<file path="src/rtl/phy_lanes.sv">
// Per-lane symbol mux for the main link: normal data with per-lane skew, TPS1, TPS2, PRBS7.
// Latency: one dpclk from selection to txdat/txisk; lane i data path adds i*SKEW delay stages.
// No backpressure: a new word is produced every dpclk, the serialisers always accept it.
module phy_lanes #(
  parameter int LANES = 4,
  parameter int SKEW  = 2
) (
  input  logic                 dpclk,
  input  logic                 rstn,
  input  logic [2:0]           phymode,
  input  logic [1:0]           lanecnt,
  input  logic [16*LANES-1:0]  scrdat,
  input  logic [2*LANES-1:0]   scrisk,
  output logic [16*LANES-1:0]  txdat,
  output logic [2*LANES-1:0]   txisk
);

  localparam logic [15:0] SYM_D10 = 16'h4A4A;
  localparam logic [15:0] SYM_K28 = 16'hCBBC;
  localparam logic [6:0]  SEED    = 7'h7F;

  // Reset synchroniser: asserts immediately, releases on the second dpclk edge.
  logic [1:0] rst_sync;
  logic       srst_n;

  // Release reset synchronously so the first live edge sees a clean mode entry.
  always_ff @(posedge dpclk or negedge rstn) begin
    if (!rstn) rst_sync <= 2'b00;
    else       rst_sync <= {rst_sync[0], 1'b1};
  end

  assign srst_n = rst_sync[1];

  logic [2:0]  mode_q;
  logic [2:0]  cnt;
  logic [6:0]  lfsr;
  logic        entry;
  logic [2:0]  cnt_eff;
  logic [6:0]  st;
  logic        nb;
  logic [6:0]  lfsr_nxt;
  logic [15:0] prbs_word;
  int          act;
  logic [17:0] lane_tap [LANES];
  logic [16*LANES-1:0] nxt_dat;
  logic [2*LANES-1:0]  nxt_isk;

  // A mode change (including the first edge after reset) restarts the pattern generators.
  assign entry   = (phymode != mode_q);
  assign cnt_eff = entry ? 3'd0 : cnt;

  // Per-lane skew delay lines; they shift in every mode so history is always current.
  for (genvar i = 0; i < LANES; i++) begin : g_lane
    localparam int D = i * SKEW;
    logic [17:0] din;
    assign din = {scrisk[2*i +: 2], scrdat[16*i +: 16]};
    if (D == 0) begin : g_direct
      assign lane_tap[i] = din;
    end else begin : g_dly
      logic [17:0] sr [D];
      // Shift register of depth i*SKEW, cleared by reset.
      always_ff @(posedge dpclk or negedge srst_n) begin
        if (!srst_n) begin
          for (int k = 0; k < D; k++) sr[k] <= '0;
        end else begin
          sr[0] <= din;
          for (int k = 1; k < D; k++) sr[k] <= sr[k-1];
        end
      end
      assign lane_tap[i] = sr[D-1];
    end
  end

  // Generate the next 16 PRBS7 bits (x^7+x^6+1), bit 0 first; restart from seed on entry.
  always_comb begin
    nb        = 1'b0;
    prbs_word = '0;
    st        = entry ? SEED : lfsr;
    for (int k = 0; k < 16; k++) begin
      nb           = st[6] ^ st[5];
      prbs_word[k] = nb;
      st           = {st[5:0], nb};
    end
    lfsr_nxt = st;
  end

  // Active lane count from lanecnt, clipped to the lanes actually built.
  always_comb begin
    case (lanecnt)
      2'd0:    act = 1;
      2'd1:    act = 2;
      default: act = 4;
    endcase
    if (act > LANES) act = LANES;
  end

  // Select the symbols for every lane; inactive lanes and off modes send zero.
  always_comb begin
    nxt_dat = '0;
    nxt_isk = '0;
    for (int i = 0; i < LANES; i++) begin
      if (i < act) begin
        case (phymode)
          3'd1: begin
            nxt_dat[16*i +: 16] = lane_tap[i][15:0];
            nxt_isk[2*i +: 2]   = lane_tap[i][17:16];
          end
          3'd2: nxt_dat[16*i +: 16] = SYM_D10;
          3'd3: begin
            if (cnt_eff < 3'd2) begin
              nxt_dat[16*i +: 16] = SYM_K28;
              nxt_isk[2*i +: 2]   = 2'b01;
            end else begin
              nxt_dat[16*i +: 16] = SYM_D10;
            end
          end
          3'd4: nxt_dat[16*i +: 16] = prbs_word;
          default: ;
        endcase
      end
    end
  end

  // Mode tracking and pattern state; generators hold while their mode is not selected.
  always_ff @(posedge dpclk or negedge srst_n) begin
    if (!srst_n) begin
      mode_q <= 3'd0;
      cnt    <= 3'd0;
      lfsr   <= SEED;
    end else begin
      mode_q <= phymode;
      if (phymode == 3'd3) cnt <= (cnt_eff == 3'd4) ? 3'd0 : cnt_eff + 3'd1;
      if (phymode == 3'd4) lfsr <= lfsr_nxt;
    end
  end

  // Output register: one word per dpclk, whole word from a single mode decision.
  always_ff @(posedge dpclk or negedge srst_n) begin
    if (!srst_n) begin
      txdat <= '0;
      txisk <= '0;
    end else begin
      txdat <= nxt_dat;
      txisk <= nxt_isk;
    end
  end

endmodule

</file>
<file path="config.mk">
export PLATFORM = ihp-sg13g2
export DESIGN_NAME = phy_lanes
export DESIGN_NICKNAME = d
export VERILOG_FILES = /design/src/rtl/phy_lanes.sv
export SDC_FILE = /design/constraint.sdc
export NUM_CORES = 1
export LEC_CHECK = 0
export ABC_AREA = 0
export BUFFER_PORTS_ARGS = -buffer_cell sg13g2_buf_1
export CAP_MARGIN = 20
export CORE_UTILIZATION = 50
export CTS_BUF_LIST = sg13g2_buf_2
export DETAILED_ROUTE_END_ITERATION = 10
export PLACE_DENSITY = 0.88
export SKIP_CTS_REPAIR_TIMING = 1
export SLEW_MARGIN = 40
export SYNTH_ARGS = -nofsm -noshare
export SYNTH_HDL_FRONTEND = slang
export SYNTH_SLANG_ARGS = --single-unit
</file>
<file path="constraint.sdc">
create_clock -name dpclk -period 5.5 [get_ports dpclk]
set_clock_uncertainty 0.2 [all_clocks]
set_input_delay 0.825 -clock dpclk [delete_from_list [all_inputs] [get_ports dpclk]]
set_output_delay 0.825 -clock dpclk [all_outputs]
set_load 0.01 [all_outputs]
</file>
* After elaboration in Yosys (flattened, before gate mapping)
Index checks and enable logic that the tools add are counted.
** Operators by class
- Order comparisons :: 6
- Multiplexer cells :: 23
- Eq/ne operators :: 7
- Add/subtract/negate cells :: 1
- Bitwise logic cells :: 16
- Reduce and logical (&&, ||, !) cells :: 1
** Operator list (count)
- 16-bit one-hot mux with 4 select lines :: 4
- 16-bit two-way mux :: 5
- 3-bit by 32-bit < comparator with 1-bit output, first input constant :: 2
- 32-bit by 4-bit > comparator with 1-bit output, second input constant :: 1
- 1-bit by 32-bit < comparator with 1-bit output, first input constant :: 1
- 2-bit by 32-bit < comparator with 1-bit output, first input constant :: 1
- 32-bit two-way mux :: 1
- 2-bit one-hot mux with 2 select lines :: 4
- 1-bit bitwise XOR :: 16
- 2-bit two-way mux :: 4
- 7-bit two-way mux :: 1
- 3-bit by 2-bit == test with 1-bit output, second input constant :: 2
- 3-bit == test, second input constant :: 2
- 3-bit two-way mux :: 2
- 3-bit one-hot mux with 2 select lines :: 1
- 3-bit by 1-bit adder with 3-bit output, second input constant :: 1
- 3-bit by 1-bit == test with 1-bit output, second input constant :: 1
- 3-bit by 2-bit < comparator with 1-bit output, second input constant :: 1
- 3-bit != test :: 1
- 2-bit by 1-bit == test with 1-bit output, second input constant :: 1
- 2-bit zero test :: 1
- 1-bit two-way mux :: 1
** Storage, ports and cells
- Register bits :: 303
- Logic and storage cells :: 72
- Bits of input ports :: 79

* Depth between registers and ports, before layout
Gate-level depths: netlist of the first run.
- Depth in word-level cells :: 7
- Gate-level depth with buffers :: 6

* Worst setup path after synthesis of the first run
Ideal clock, no wire load.
- Kind :: input port to flip-flop
- Start point :: input phymode[2]
- End point :: register txdat[34]
- Arrival :: 1.498 ns
- Path slack :: 3.677 ns
- Stages :: 6
- Buffers on the path :: 1
- Library setup time :: 0.125 ns
- Cells stage by stage :: xnor2_1 > nand3_1 > nor2_2 > buf_8 > a21oi_2 > a21oi_2
** Between the ends
- Word-level cells in the longest chain between the ends :: 6
- Elaborated cells on any way between the ends :: 12
- Classes of those cells :: 1 x order compare; 5 x eq/ne; 5 x mux; 1 x bitwise
** RTL lines
- start, declared :: RTL line 10 : input logic [2:0] phymode,
- 3-bit != test :: RTL line 49 : assign entry = (phymode != mode_q);
- 3-bit two-way mux :: RTL line 50 : assign cnt_eff = entry ? 3'd0 : cnt;
- 3-bit by 2-bit < comparator with 1-bit output :: RTL line 110 : if (cnt_eff < 3'd2) begin
- 16-bit two-way mux :: RTL line 110
- 16-bit one-hot mux with 4 select lines (*) :: RTL line 103 : case (phymode)
- 16-bit two-way mux (*) :: RTL line 102 : if (i < act) begin
- named net nxt_dat[34] :: RTL line 45 : logic [16*LANES-1:0] nxt_dat;
- end signal, assigned :: RTL line 143 : txdat <= nxt_dat;
- end, declared :: RTL line 14 : output logic [16*LANES-1:0] txdat,
The timed path passes the listed nets; every way through them passes the cells marked *.
A chain may end at the register's enable or synchronous reset.

* Worst setup path after layout of the first run
- Start point :: input phymode[2]
- End point :: register txdat[55]
** Between the ends
- Word-level cells in the longest chain between the ends :: 6
- Elaborated cells on any way between the ends :: 14
- Classes of those cells :: 1 x order compare; 5 x eq/ne; 5 x mux; 3 x bitwise
** RTL lines (RTL line)
- 3-bit != test :: 49
- 3-bit two-way mux or 7-bit two-way mux (tied branches) :: 50, 78
- 3-bit by 2-bit < comparator with 1-bit output or 1-bit bitwise XOR (tied branches) :: 110, 80
- 16-bit two-way mux or 1-bit bitwise XOR (tied branches) :: 110, 80
- 16-bit one-hot mux with 4 select lines (*) :: 103
- 16-bit two-way mux (*) :: 102
- named net nxt_dat[55] :: 45
Marked as above.

==> results.md, run 1 <==
- Top_reg_cell synth: dfrbpq_1
- Worst-path maximum fanout: 8
- IO buf count: 150
- Vias: 5038
- First-pass GRT wire length: 37900 µm
- Hold Vio Cnt, Final: 46
- Mean area per synthesized cell: 31.0 µm²
- Drt drc: 0
- Antenna-violating nets left: 0
- CTS clk-pin slew, worst paths: 60 ps
- Max-cap violations: 0
- Failing checks: negative hold slack, max-fanout violations
- GP Congestion: 0.519
- Nets: 934
- First-pass DRT Iterations: 4
- Metal3 wire length: 10500 µm
- Syn nets: 629
- Largest family of logic cells by synthesized area: simple AND/OR/NAND/NOR gates
- WP data arrival: 2140 ps
- Final instance area: 0.0199 mm²
- Area growth syn-to-layout: 16.7%
- Area after DPL: 0.0185 mm²
- Worst-Skew Late Latency: 500 ps
- Initial drt markers: 239
- Antenna Cells: 0
- Post-synthesis register bit count: 303
- Routed wire length: 25900 µm
- Die Y: 220 µm
- Worst-Margin Slew: 340 ps
- Pleak: 976 nW
- Row cnt: 48
- Simple-gate area share of the yosys netlist: 0.0552
- Worst setup SP type: input pin
- # Taps: 0
- Largest net degree at the start of global routing: 17
- Status: finished, violations left
- Num CTS Buffers: 82
- Mux cell area share after synthesis: 0
- Area share of the largest cell type after synthesis: 0.870
- Unrepaired setup endpoints after global routing: no
- Clock root cell: buf_2
- Complex-gate fraction of the synthesized area: 0.0435
- Xor-xnor portion of the synthesized cell area: 0.0179
- Metal2 wire length: 14400 µm
- # IOs: 151
- Max-fanout violation count: 1
- Layout filler cell count: 1563
- Pwr Density: 204 mW/mm²
- Clock Tree Buf Depth: 3
- Hold_ws: -15.5 ps
- Metal4 wire len: 939 µm
- Mapped Cells: 550
- Fin crit share: 0.361
- Largest area contributor in the netlist: dfrbpq_1
- Fin util: 0.596
- Core Area: 0.0334 mm²
- Mapped Area: 0.0171 mm²
- Post-synth top cells: dfrbpq_1 (303), nand2_1 (80), a21oi_1 (54), buf_1 (17), inv_1 (13)
- Final Max Tran Viols: 0
- Peak Freq: 503 MHz
- Worst slew margin: 0.864
- Post-DR wirelength/cell: 28.8 µm
- Overall global routing resource usage: 0.0698
- Layout cell share with drive strength beyond 1: 0.135
- Required time worst endpoint: 5650 ps
- Critical path class: in2reg
- DP Wirelength: 18500 µm
- Synth area leaders: dfrbpq_1 (87%), nand2_1 (3.4%), a21oi_1 (2.9%), xnor2_1 (1.0%), xor2_1 (0.77%)
- Post-synth cell types: 29
- Syn. warnings: 1
- Setup-failing EPs final: 0
- Vias in the first global route: 5192
- Setup TNS Final: 0 ps
- Initial antenna violation count: 0
- Top-count cell post-synth: dfrbpq_1
- Remaining global-route overflow: 0
- Minimum clock period: 1990 ps
- Worst VDD drop: 2.21 mV
- CTS tree: built
- Crit. End Element: register
- Die width: 220 µm
- Clock net sink count: 303
- DIE AREA: 0.0483 mm²
- Sequential area share after synthesis: 0.870
- Starting density of the core: 0.510
- Min-Delay Path Class: reg2reg
- H-tree levels: 4
- Vias/cell: 5.60
cell families (layout without fill, tap and decap cells):
kind of cell / after synthesis / in the layout
XOR/XNOR: 21 / 21
other: 1 / 1
flip-flops: 303 / 303
AND/OR/NAND/NOR: 118 / 118
buffers and inverters: 32 / 381
AO/OA/AOI/OAI: 75 / 75
registers in the layout, summed over array words and instances (netlist names):
name	count
txdat	64
rst_sync	2
txisk	8
mode_q	3
lfsr	7
g_lane.g_dly.sr	216
cnt	3
through the flow:
step	setup slack (ps)	std cells	power, mW
5_1_grt	3330	899	4.20
3_3_place_gp	3150	750	3.23
2_1_floorplan	2360	550	3.19
3_5_place_dp	3080	750	3.23
4_1_cts	3470	878	4.07
6_report	3510	899	4.07
final cells by class:
cell class | count | area [µm²] | area share
clock buffers | 97 | 880 | 0.0442
inverters | 13 | 70.8 | 0.00355
tie cells | 1 | 7.26 | 0.000364
multi-input cells | 214 | 1990 | 0.0998
flip-flops and latches | 303 | 14800 | 0.745
clock inverters | 31 | 196 | 0.00984
repair buffers | 240 | 1930 | 0.0970
placed cells by master (no fill, tap or decap), types with 2 or more instances in the layout:
| cell type | instances |
|---|---|
| xor2_1 | 9 |
| xnor2_1 | 12 |
| nand3_1 | 7 |
| a21oi_1 | 54 |
| a21oi_2 | 8 |
| buf_1 | 219 |
| inv_1 | 35 |
| inv_2 | 6 |
| a22oi_1 | 8 |
| dfrbpq_1 | 302 |
| buf_2 | 97 |
| inv_4 | 3 |
| o21ai_1 | 4 |
| and3_1 | 3 |
| nor2_1 | 11 |
| nor3_1 | 3 |
| and2_1 | 3 |
| dlygate4sd3_1 | 21 |
| nand2_2 | 2 |
| nand2_1 | 80 |
routing by layer:
layer	vias up	part of all wire	track usage
Metal5	-	0	0
Metal4	0	0.036	0.00328
Metal3	106	0.41	0.103
Metal1	2686	-	-
Metal2	2246	0.56	0.181
power breakdown:
part / switching (mW) / internal, mW
combinational: 0.0922 / 0.0569
clock: 0.506 / 0.367
sequential: 0.0246 / 3.03
total: 0.623 / 3.45
critical path: stages:
cell and delay, ps:
buf_1 130, xnor2_1 150, nand3_1 250, nor2_2 240, buf_1 220, a21oi_1 210, a21oi_1 110
path summary, 6_finish.rpt:
kind	slack, ps	endpoint	cells past startpoint	start
setup / recovery	3510	txdat[55]	7	phymode[2]
hold / removal	-20	g_lane[3].g_dly.sr[67]	0	g_lane[3].g_dly.sr[85]
setup reg to reg	3520	txdat[29]	6	rst_sync[1]
hold reg to reg	-20	g_lane[3].g_dly.sr[67]	0	g_lane[3].g_dly.sr[85]
max in group asynchronous	3520	txdat[29]	6	rst_sync[1]
min in group asynchronous	150	g_lane[3].g_dly.sr[96]	0	rst_sync[1]
Note: power is estimated with default switching activity, not from simulation.
==> run 2: changes to the inputs <==
- CORE_UTILIZATION: 50 -> 55
- PLACE_DENSITY: 0.88 -> 0.91
- clock period: 5.5 -> 2 ns (I/O delays scaled with it)
==> run 2 against run 1 <==
Combinational power increased to 3.6 times the previous value. Sequential share of layout area fell by 5.7 points. Critical path depth increased by 1. Via count up 11%. The run still ends with negative hold slack, max-fanout violations unresolved.
==> results.md, run 2 (same netlist as run 1, synthesis figures left out) <==
- Vias: 5568 (was 5038)
- CTS tree: built (unchanged)
- WP data arrival: 1840 ps (was 2140 ps)
- Antenna Cells: 0 (unchanged)
- Worst VDD drop: 5.00 mV (was 2.21 mV)
- Vias/cell: 5.55 (was 5.60)
- Min-Delay Path Class: reg2reg (unchanged)
- # IOs: 151 (unchanged)
- Initial antenna violation count: 0 (unchanged)
- Largest net degree at the start of global routing: 17 (unchanged)
- Metal4 wire len: 1350 µm (was 939 µm)
- Layout filler cell count: 1204 (was 1563)
- First-pass DRT Iterations: 4 (unchanged)
- Peak Freq: 584 MHz
- Minimum clock period: 1710 ps
- Status: finished, violations left (unchanged)
- Largest register by flop count: g_lane.g_dly.sr (unchanged)
- Clock Tree Buf Depth: 3 (unchanged)
- Post-DR wirelength/cell: 28.1 µm (was 28.8 µm)
- Drt drc: 0 (unchanged)
- Worst setup SP type: input pin (unchanged)
- Setup TNS Final: 0 ps (unchanged)
- Worst-path maximum fanout: 7 (was 8)
- Metal3 wire length: 10500 µm (about the same)
- Vias in the first global route: 5134 (was 5192)
- Placed cell count: 766 (was 750)
- Clock root cell: buf_2 (unchanged)
- Unrepaired setup endpoints after global routing: no (unchanged)
- Footprint of the multi-input gates: 0.00199 mm² (unchanged)
- Fin crit share: 0.856
- Metal2 wire length: 16300 µm (was 14400 µm)
- Area growth syn-to-layout: 26.4% (was 16.7%)
- Worst-Skew Late Latency: 500 ps (about the same)
- H-tree levels: 4 (unchanged)
- Register Area: 0.0148 mm² (unchanged)
- Final Max Tran Viols: 0 (unchanged)
- Fin util: 0.706 (was 0.596)
- Remaining global-route overflow: 0 (unchanged)
- Die width: 211 µm (was 220 µm)
- Starting density of the core: 0.559 (was 0.510)
- CTS clk-pin slew, worst paths: 80 ps (was 60 ps)
- Failing checks: negative hold slack, max-fanout violations (unchanged)
- GP Congestion: 0.525 (was 0.519)
- # Taps: 0 (unchanged)
- First-pass GRT wire length: 38100 µm (was 37900 µm)
- Die Y: 211 µm (was 220 µm)
- Commonest non-fill, non-tap cell in the layout: dfrbpq_1 (unchanged)
- Commonest non-fill, non-tap cells in the layout: dfrbpq_1 (302), buf_1 (226), dlygate4sd3_1 (115), buf_2 (105), nand2_1 (80) (was dfrbpq_1 (302), buf_1 (219), buf_2 (97), nand2_1 (80), a21oi_1 (54))
- Worst-Margin Slew: 526 ps (was 340 ps)
- Hold Vio Cnt, Final: 47 (was 46)
- Nets: 1044 (was 934)
- Largest registers: g_lane.g_dly.sr x216, txdat x64, txisk x8 (unchanged)
- Hold_ws: -31.0 ps (was -15.5 ps)
- Pleak: 731 nW (was 976 nW)
- Non-filler cells, final: 1003 (was 899)
- Antenna-violating nets left: 0 (unchanged)
- Initial drt markers: 270 (was 239)
- Overall power: 11.3 mW (was 4.07 mW)
- Layout cell share with drive strength beyond 1: 0.123 (was 0.135)
- Row cnt: 46 (was 48)
- DP Wirelength: 18100 µm (was 18500 µm)
- Core Area: 0.0305 mm² (was 0.0334 mm²)
- Crit. End Element: register (unchanged)
- Critical path class: in2reg (unchanged)
- Pwr Density: 525 mW/mm² (was 204 mW/mm²)
- DIE AREA: 0.0446 mm² (was 0.0483 mm²)
- Setup-failing EPs final: 0 (unchanged)
- Overall global routing resource usage: 0.0760 (was 0.0698)
- Worst slew margin: 0.790 (was 0.864)
- Max-cap violations: 0 (unchanged)
- Clock net sink count: 303 (unchanged)
- Required time worst endpoint: 2130 ps (was 5650 ps)
- Max-fanout violation count: 1 (unchanged)
- Num CTS Buffers: 82 (unchanged)
- Routed wire length: 28200 µm (was 25900 µm)
- Largest register FFs: 216 (unchanged)
- IO buf count: 150 (unchanged)
run 2: cell type report:
class,instances,share of cell area
Sequential cell,303,0.688
Timing Repair Buffer,350,0.168
Multi-Input combinational cell,214,0.0922
Clock buffer,98,0.0412
Clock inverter,24,0.00631
Inverter,13,0.00328
Tie cell,1,0.000337
run 2: stage by stage:
stage | worst slack, ps | instance area (µm²)
floorplan | -1140 | 17100
global placement | 277 | 18700
detailed placement | 228 | 18700
CTS | 507 | 19700
global route | 259 | 21600
finish | 288 | 21600
run 2: where the power goes:
part / switching (mW) / internal (mW)
clock: 1.39 / 0.995
sequential: 0.0723 / 8.32
combinational: 0.273 / 0.263
run 2: final timing paths:
kind	depth (start not counted)	slack [ps]	startpoint	to
worst max register to register	6	510	mode_q[2]	txdat[50]
worst min register to register	0	-30	g_lane[1].g_dly.sr[32]	g_lane[1].g_dly.sr[14]
max in group asynchronous	3	720	rst_sync[1]	g_lane[2].g_dly.sr[30]
worst max-delay path	8	290	phymode[0]	txdat[43]
worst min-delay path	0	-30	g_lane[1].g_dly.sr[32]	g_lane[1].g_dly.sr[14]
min in group asynchronous	2	180	rstn	rst_sync[1]
run 2: layer usage:
layer,global-route usage,share of wire
Metal5,0,0
Metal4,0.00457,0.048
Metal3,0.109,0.37
Metal2,0.201,0.58
run 2: critical path: stages:
cell	delay [ps]
dlygate4sd3_1	340
buf_1	140
inv_1	50
nor3_1	430
buf_8	200
buf_1	140
nand2_1	120
a21oi_1	110
==> run 3: changes to the inputs <==
- BUFFER_PORTS_ARGS: -buffer_cell sg13g2_buf_1 -> -buffer_cell sg13g2_buf_2
==> run 3 against run 2 <==
The run still ends with negative hold slack, max-fanout violations unresolved. Critical endpoint is now txdat[58]. Global-route usage shrank 0.061 points. Largest cell class unchanged. Utilization fell by 0.34 points. Critical path depth did not move. Worst setup slack better by 17 ps. Sequential power about the same.
==> results.md, run 3 (same netlist as run 1, synthesis figures left out) <==
- Status: finished, violations left (unchanged)
- Failing checks: negative hold slack, max-fanout violations (unchanged)
- Die width: 211 µm (unchanged)
- Largest register by flop count: g_lane.g_dly.sr (unchanged)
- Vias: 5407 (was 5568)
- Worst VDD drop: 5.44 mV (was 5.00 mV)
- Top delay family on crit path: buffers and inverters (unchanged)
- DIE AREA: 0.0446 mm² (unchanged)
- Worst Setup Slack, final: 306 ps (was 288 ps)
- Critical path class: in2reg (unchanged)
- Worst-path maximum fanout: 8 (was 7)
- Min-Delay Path Class: reg2reg (unchanged)
- Overall global routing resource usage: 0.0754 (was 0.0760)
- Antenna Cells: 0 (unchanged)
- Antenna-violating nets left: 0 (unchanged)
- Die Y: 211 µm (unchanged)
- Unrepaired setup endpoints after global routing: no (unchanged)
- IO buf count: 150 (unchanged)
- Remaining global-route overflow: 0 (unchanged)
- Starting density of the core: 0.559 (unchanged)
- Setup-failing EPs final: 0 (unchanged)
- WP data arrival: 1810 ps (was 1840 ps)
- Routed wire length: 27800 µm (was 28200 µm)
- Max incr delay on CP: 360 ps (was 430 ps)
- Required time worst endpoint: 2110 ps (was 2130 ps)
- Clock Tree Buf Depth: 3 (unchanged)
- Vias in the first global route: 5187 (was 5134)
- Clock net sink count: 303 (unchanged)
- First-pass GRT wire length: 38000 µm (was 38100 µm)
- Worst-Skew Late Latency: 470 ps (was 500 ps)
- Row cnt: 46 (unchanged)
- H-tree levels: 4 (unchanged)
- Hold Vio Cnt, Final: 43 (was 47)
- Nets: 1021 (was 1044)
- # Taps: 0 (unchanged)
- Worst-Margin Slew: 439 ps (was 526 ps)
- Pleak: 746 nW (was 731 nW)
- Num CTS Buffers: 83 (was 82)
- Peak Freq: 590 MHz (was 584 MHz)
- Hold_ws: -21.9 ps (was -31.0 ps)
- Crit-path slowest cell: dlygate4sd3_1 (was nor3_1)
- Layout cell share with drive strength beyond 1: 0.273 (was 0.123)
- Metal3 wire length: 10400 µm (was 10500 µm)
- Vias/cell: 5.52 (was 5.55)
- Minimum clock period: 1690 ps (was 1710 ps)
- Crit-path cells: dlygate4sd3_1 > buf_2 > xnor2_1 > nand3_1 > nor2_2 > buf_1 > nand2_2 > a21oi_1 (was dlygate4sd3_1 > buf_1 > inv_1 > nor3_1 > buf_8 > buf_1 > nand2_1 > a21oi_1)
- Metal4 wire len: 826 µm (was 1350 µm)
- Commonest non-fill, non-tap cell in the layout: dfrbpq_1 (unchanged)
- GP Congestion: 0.528 (was 0.525)
- Clock root cell: buf_2 (unchanged)
- Area growth syn-to-layout: 25.8% (was 26.4%)
- Initial antenna violation count: 0 (unchanged)
- Initial drt markers: 276 (was 270)
- Worst setup SP type: input pin (unchanged)
- Worst slew margin: 0.825 (was 0.790)
- DP Wirelength: 18500 µm (was 18100 µm)
- Max-fanout violation count: 1 (unchanged)
- CTS clk-pin slew, worst paths: 70 ps (was 80 ps)
- CTS tree: built (unchanged)
- Commonest non-fill, non-tap cells in the layout: dfrbpq_1 (302), buf_2 (252), dlygate4sd3_1 (97), nand2_1 (80), buf_1 (74) (was dfrbpq_1 (302), buf_1 (226), dlygate4sd3_1 (115), buf_2 (105), nand2_1 (80))
- Pwr Density: 527 mW/mm² (was 525 mW/mm²)
- Largest registers: g_lane.g_dly.sr x216, txdat x64, txisk x8 (unchanged)
- Metal2 wire length: 16500 µm (was 16300 µm)
- Largest register FFs: 216 (unchanged)
- Final Max Tran Viols: 0 (unchanged)
- Drt drc: 0 (unchanged)
- Core Area: 0.0305 mm² (unchanged)
- Layout filler cell count: 1194 (was 1204)
- Fin crit share: 0.847 (was 0.856)
- Largest net degree at the start of global routing: 17 (unchanged)
- Crit. End Element: register (unchanged)
- DP Worst Slack: 246 ps (was 228 ps)
- Post-DR wirelength/cell: 28.3 µm (was 28.1 µm)
- # IOs: 151 (unchanged)
- WP buf/inv: 3 (was 5)
- Max-cap violations: 0 (unchanged)
- First-pass DRT Iterations: 4 (unchanged)
[run 3: cell count changes in the layout (fill, tap and decap cells not counted), sizes merged]
cell and delta:
dlygate4sd3 -18, buf -7, inv +2
[run 3: report_power, final]
group          switching [mW]  internal [mW]
sequential             0.0725           8.32
combinational           0.274          0.269
clock                    1.38          0.987
[run 3: through the flow]
| step | TNS (ps) | cells | total power [mW] | utilization | area [µm²] |
|---|---|---|---|---|---|
| floorplan | -341830 | 550 | 8.77 | - | 17100 |
| global placement | 0 | 760 | 8.90 | 0.617 | 18900 |
| detailed placement | 0 | 760 | 8.93 | 0.617 | 18900 |
| CTS | 0 | 883 | 11.2 | 0.651 | 19900 |
| global route | 0 | 980 | 11.6 | 0.703 | 21500 |
| finish | 0 | 980 | 11.3 | 0.703 | 21500 |
[run 3: final timing paths]
path,from,to,slack (ps),depth (start not counted)
worst min register to register,g_lane[3].g_dly.sr[44],g_lane[3].g_dly.sr[26],-20,0
worst max-delay path,phymode[0],txdat[58],310,8
worst max register to register,mode_q[2],txdat[58],430,6
min in group asynchronous,rst_sync[1],g_lane[2].g_dly.sr[57],150,0
worst min-delay path,g_lane[3].g_dly.sr[44],g_lane[3].g_dly.sr[26],-20,0
max in group asynchronous,rst_sync[1],g_lane[3].g_dly.sr[84],740,3
[run 3: cell type report]
type,instances,area [µm²],area share
sequential,303,14800,0.692
timing repair buffer,326,3530,0.164
multi-input combinational,214,1990,0.0927
clock buffer,97,880,0.0410
clock inverter,26,143,0.00668
inverter,13,70.8,0.00330
tie,1,7.26,0.000338
[run 3: worst reg2reg max path, stage by stage (launching register included)]
cell      delay (ps)
dfrbpq_1         210
xnor2_1          100
nand3_1          250
nor2_2           230
buf_1            170
nand2_2          150
a21oi_1          120
[run 3: per-layer routing]
layer / share of wire / global-route usage
Metal5: 0.00011 / 0
Metal4: 0.030 / 0
Metal3: 0.37 / 0.107
Metal2: 0.60 / 0.205
